<file path="config.mk">
export PLATFORM = ihp-sg13g2
export DESIGN_NAME = truth_table_sweeper
export DESIGN_NICKNAME = d
export VERILOG_FILES = /design/src/rtl/truth_table_sweeper.sv
export SDC_FILE = /design/constraint.sdc
export NUM_CORES = 1
export LEC_CHECK = 0
export BUFFER_PORTS_ARGS = -buffer_cell sg13g2_buf_1
export CORE_MARGIN = 22
export CORE_UTILIZATION = 45
export CTS_CLUSTER_SIZE = 4
export DETAILED_ROUTE_END_ITERATION = 8
export PLACE_DENSITY = 0.61
export SYNTH_ARGS = -nofsm -noshare
export SYNTH_HDL_FRONTEND = slang
export SYNTH_SLANG_ARGS = --single-unit
</file>
<file path="constraint.sdc">
create_clock -name clk -period 2.35 [get_ports clk]
set_clock_uncertainty 0.1 [all_clocks]
set_input_delay 0.3525 -clock clk [delete_from_list [all_inputs] [get_ports clk]]
set_output_delay 0.3525 -clock clk [all_outputs]
set_load 0.02 [all_outputs]
</file>
<file path="src/rtl/truth_table_sweeper.sv">
// rtl/truth_table_sweeper.sv - programmable NUM_OUT x 2^NUM_IN lookup table swept row by row over valid/ready
module truth_table_sweeper #(
  parameter int NUM_IN  = 4,
  parameter int NUM_OUT = 10,
  localparam int FW     = (NUM_OUT > 1) ? $clog2(NUM_OUT) : 1,
  localparam int ROWS   = 1 << NUM_IN
) (
  input  logic               clk,
  input  logic               rst_n,
  input  logic               cfg_we,
  input  logic [FW-1:0]      cfg_fn,
  input  logic [NUM_IN-1:0]  cfg_row,
  input  logic               cfg_bit,
  input  logic               start,
  output logic               busy,
  output logic               done,
  output logic               row_valid,
  input  logic               row_ready,
  output logic [NUM_IN-1:0]  row_idx,
  output logic [NUM_OUT-1:0] row_out,
  output logic               row_last
);

  localparam logic [1:0] IDLE  = 2'd0;
  localparam logic [1:0] SWEEP = 2'd1;
  localparam logic [1:0] DONE  = 2'd2;

  localparam logic [NUM_IN-1:0] LAST_ROW = {NUM_IN{1'b1}};

  logic [1:0]      state;
  logic [ROWS-1:0] lut [NUM_OUT];

  assign busy      = (state == SWEEP);
  assign row_valid = (state == SWEEP);
  assign done      = (state == DONE);
  assign row_last  = row_valid && (row_idx == LAST_ROW);

  always_comb begin
    row_out = '0;
    for (int j = 0; j < NUM_OUT; j++) begin
      row_out[j] = lut[j][row_idx];
    end
  end

  always_ff @(posedge clk or negedge rst_n) begin
    if (!rst_n) begin
      state   <= IDLE;
      row_idx <= '0;
    end else begin
      case (state)
        IDLE: begin
          if (start) begin
            state   <= SWEEP;
            row_idx <= '0;
          end
        end
        SWEEP: begin
          // The counter stops on the last row, so row_idx never wraps inside a sweep.
          if (row_ready) begin
            if (row_idx == LAST_ROW) begin
              state <= DONE;
            end else begin
              row_idx <= row_idx + NUM_IN'(1);
            end
          end
        end
        DONE:    state <= IDLE;
        default: state <= IDLE;
      endcase
    end
  end

  // Writes land only in IDLE, which freezes the table for the whole sweep;
  // column indices beyond NUM_OUT match no column and are dropped.
  always_ff @(posedge clk or negedge rst_n) begin
    if (!rst_n) begin
      for (int j = 0; j < NUM_OUT; j++) begin
        lut[j] <= '0;
      end
    end else if (state == IDLE && cfg_we) begin
      for (int j = 0; j < NUM_OUT; j++) begin
        if (cfg_fn == FW'(j)) begin
          lut[j][cfg_row] <= cfg_bit;
        end
      end
    end
  end

endmodule

</file>
=== After elaboration in Yosys (flattened, before gate mapping) ===
Cells that the tools add are included.

* Output and inout port bits: 18
* Input port bits: 14
* Logic and storage cells: 90
* Register bits after elaboration: 166

* Reductions and logical operators: 18
* Magnitude comparators: 3
* Eq/ne operators: 16
* $add $sub $neg: 1
* Muxes and demuxes: 40

{| class="wikitable"
|+ Operators with widths
! kind !! number
|-
| bitwise mux 16 bit || 10
|-
| binary-select mux 1 bit (select 4 bit) || 10
|-
| AND reduction 2 bit || 10
|-
| equality test 4 x 3 -> 1 bit, second input constant || 4
|-
| equality test 4 bit, second input constant || 3
|-
| 2-to-1 mux 4 bit || 3
|-
| 2-to-1 mux 1 bit || 11
|-
| < comparator 4 x 5 -> 1 bit, second input constant || 2
|-
| equality test 4 x 2 -> 1 bit, second input constant || 2
|-
| one-hot mux 4 bit (2 select lines) || 1
|-
| 2-to-1 mux 2 bit || 3
|-
| adder 4 x 1 -> 4 bit, second input constant || 1
|-
| demux 1 bit (select 4 bit) || 1
|-
| equality test 4 x 1 -> 1 bit, second input constant || 1
|-
| >= comparator 4 x 1 -> 1 bit, second input constant || 1
|-
| zero test 4 bit || 1
|-
| != test 2 x 1 -> 1 bit, second input constant || 2
|-
| != test 2 bit, second input constant || 2
|-
| one-hot mux 2 bit (2 select lines) || 1
|-
| AND reduction 4 bit || 1
|-
| logical AND 1 bit || 3
|-
| AND reduction 3 bit || 1
|-
| equality test 2 x 1 -> 1 bit, second input constant || 1
|-
| equality test 2 bit, second input constant || 1
|-
| other kinds (2) || 2
|}

=== Logic depth before layout (Yosys ltp) ===
* Depth in word-level cells: 5
* Depth in mapped cells: 9

=== Worst setup path before layout ===
Ideal clock, no wire load.

* Path kind: reg-to-output
* From: register row_idx[0]
* To: output row_out[4]
* Stages on the path, launching flop included: 6
* Required time: 1.898 ns
* Path buffers: 3
* Arrival time: 1.258 ns
* Setup slack: 0.640 ns
* Cell sequence: dfrbpq_1 -> buf_2 -> buf_2 -> buf_2 -> mux4_1 -> mux4_1

* Longest elaborated chain between the ends: 2

{| class="wikitable"
|+ RTL lines
! item !! RTL line !! text
|-
| start: declaration || 19 || <nowiki>output logic [NUM_IN-1:0] row_idx,</nowiki>
|-
| start signal: assignment || 63 || <nowiki>row_idx <= row_idx + NUM_IN'(1);</nowiki>
|-
| binary-select mux 1 bit (select 4 bit) || 41 || <nowiki>row_out[j] = lut[j][row_idx];</nowiki>
|-
| 2-to-1 mux 1 bit (implied by the code) || 41 ||
|-
| end: declaration || 20 || <nowiki>output logic [NUM_OUT-1:0] row_out,</nowiki>
|}

No other way between the ends. The select of a mux whose other input is x is not followed.

=== Worst setup path in the final report ===
* From: register row_idx[0]
* To: output row_out[9]

Same word-level chain as after synthesis.

==> flow_metrics.tcl <==
set metrics [dict create \
    maxCapViolations 0 \
    first_global_vias 6627 \
    cts_setup_buffers 0 \
    wl_microns 32000 \
    status "complete, but fails checks" \
    h-tree-depth 5 \
    avgSynthCellArea_sq_um 20.1 \
    yosysTopAreaCell "dfrbpq_1" \
    cts.sinks 166 \
    arrival_ns 1.74 \
    antenna_found_initial 0 \
    drive_gt1_share_pct 6.71 \
    crit_chain "buf_2 -> buf_1 -> mux2_1 -> nor2_1 -> nor3_1 -> o21ai_1 -> a21oi_1 -> buf_1" \
    syn2layout_area_growth_pct 12.1 \
    top_usage_layer "Metal2" \
    die_h_microns 231 \
    cp_max_fo 8 \
    fin_nets 919 \
    drc_errors 0 \
    drt_iter0_drc 233 \
    tightestPinTransition_ns 0.451 \
    metal4_usage_pct 0 \
    grt_usage_pct 8.00 \
    io_buffers 31 \
    grt_start_max_net_pins 17 \
    core-area_sq_mm 0.0347 \
    gp_congestion 0.499 \
    die_x_microns 231 \
    hold_slack_ns 0.110 \
    holdBufCountCts 0 \
    ys_seq_area_share_pct 51.4 \
    cts_root_buf "buf_8" \
    worstSetupStartpointType "flop" \
    critPathRequiredTime_ns 1.90 \
    grt_pass1_wl_microns 49100 \
    p_leak_nw 1170 \
    crit_type "flop to primary output" \
    period_share_pct 93.3 \
    place_area_sq_mm 0.0162 \
    cts_resized 0 \
    grt_use_metal2_pct 20.2 \
    setup.worst_path.end_class "primary output" \
    powerDensity_mw_per_mm2 499 \
    synth-seq-cells 166 \
    die_area_sq_mm 0.0536 \
    syn_inst 788 \
    synthTopCellsByArea "dfrbpq_1 51%, mux2_1 21%, mux4_1 6.3%" \
    cts_tree "done" \
    hold_path.class "primary input to flop" \
    start_util_pct 45.6 \
    finalCriticalPeriod_ns 2.19 \
    yosys.cell_types.count 26 \
    crit_top_cell "buf_1" \
    clk_latency_ns 0.37 \
    clockBufferDepth 3 \
    fmax_mhz 456 \
    synth_commonest_cells "181 x mux2_1, 166 x dfrbpq_1, 134 x nor2_1, 89 x nand2_1, 43 x buf_1" \
    power_mw 8.85 \
    final_max_slew_viol_count 0 \
    cts_buffers 49 \
    synth_most_common_cell "mux2_1" \
    num_rows 49 \
    io_pins 32 \
    tns_ns 0 \
    n_antenna_cell 0 \
    tap_cells 0 \
    slowest_stage "dfrbpq_1" \
    peakVddDrop_mv 7.09 \
    design_area_sq_mm 0.0177 \
    grt_remaining_overflow 0 \
    vias_per_cell 6.79 \
    finalSetupViolCount 0 \
    max_stage_delay_ns 0.24 \
    hpwl_microns 24200 \
    grtUsagemetal3_pct 12.6 \
    final_util_pct 51.1 \
    synth_fp_nets 802 \
    dr.pass1.iters 4 \
    synthDominantCellAreaShare_pct 51.4 \
    drv_fanout 1 \
    path_clk_slew_ns 0.03 \
    hold_violations 0 \
    yosysWarnings 1 \
    synth_flop_cell "dfrbpq_1" \
    drtAntennaViolNets 0 \
    vias 6168 \
    rsz0062_at_grt "no" \
    wl_per_cell_microns 35.2 \
    synth_area_sq_mm 0.0158 \
    violations "fanout limit" \
    max-slew-margin-rel_pct 82.0 \
]
state kept, by name, indices dropped and copies added (netlist names):
register and count:
state 2, lut 160, row_idx 4
area by class of cell:
class                           instances  area, sq um
Clock buffer                           49         1500
Clock inverter                          6         32.7
Fill cell                            1871        16900
Inverter                                9         49.0
Multi-Input combinational cell        546         7020
Sequential cell                       166         8130
Timing Repair Buffer                  133          983
kinds of logic (layout without fill, tap and decap cells):
group                  after synthesis  in the layout  share of synthesized area, %
and+or+nand+nor                    296            296                          14.7
muxes                              207            207                          27.0
DFF                                166            166                          51.4
buffers and inverters               76            197                          4.13
AOI/OAI and AO/OA                   43             43                          2.68
metal layers:
| metal | wire (microns) | up-vias | part of all wire [%] |
|---|---|---|---|
| Metal1 | - | 3090 | - |
| Metal2 | 17200 | 2975 | 54 |
| Metal4 | 519 | 2 | 1.6 |
| Metal5 | 3 | - | 0.0094 |
| Metal3 | 14200 | 101 | 44 |
cells in the final DEF (no fill, tap or decap), drive strengths merged, types with 7 or more instances in the layout:
| cell | netlist | layout |
|---|---|---|
| a22oi | 7 | 7 |
| and2 | 7 | 7 |
| buf | 67 | 182 |
| dfrbpq | 166 | 166 |
| inv | 9 | 15 |
| mux2 | 181 | 181 |
| mux4 | 26 | 26 |
| nand2 | 91 | 91 |
| nand2b | 23 | 23 |
| nand3 | 12 | 12 |
| nor2 | 134 | 134 |
| nor2b | 10 | 10 |
| nor3 | 11 | 11 |
| o21ai | 26 | 26 |
metrics by stage:
stage | std cells | worst slack, ns
after floorplan | 788 | 0.640
after detailed placement | 854 | 0.508
after global placement | 854 | 0.544
after CTS | 909 | 0.137
final | 909 | 0.157
after global routing | 909 | 0.0407
final timing paths:
path,from,depth (start not counted),end,slack [ns]
worst max-delay path,row_idx[0],8,row_out[9],0.16
worst min-delay path,start,2,row_idx[1],0.11
worst max register to register,state[0],6,lut[18],0.57
worst min register to register,lut[111],1,lut[111],0.21
max in group asynchronous,rst_n,4,lut[30],1.17
min in group asynchronous,rst_n,2,lut[142],0.45
report_power, final:
group | switching (mW) | internal, mW | total, mW
Clock | 0.943 | 2.02 | 2.97
Combinational | 0.934 | 0.865 | 1.80
Sequential | 0.0716 | 4.01 | 4.08
worst max-delay path, delay by kind of cell (launching register included):
family                 cells  cell delay [ns]
AO/OA/AOI/OAI              2             0.26
buffers and inverters      3             0.57
flip-flops                 1             0.24
multiplexers               1             0.14
AND/OR/NAND/NOR            2             0.15
(Power assumes the default switching activity.)
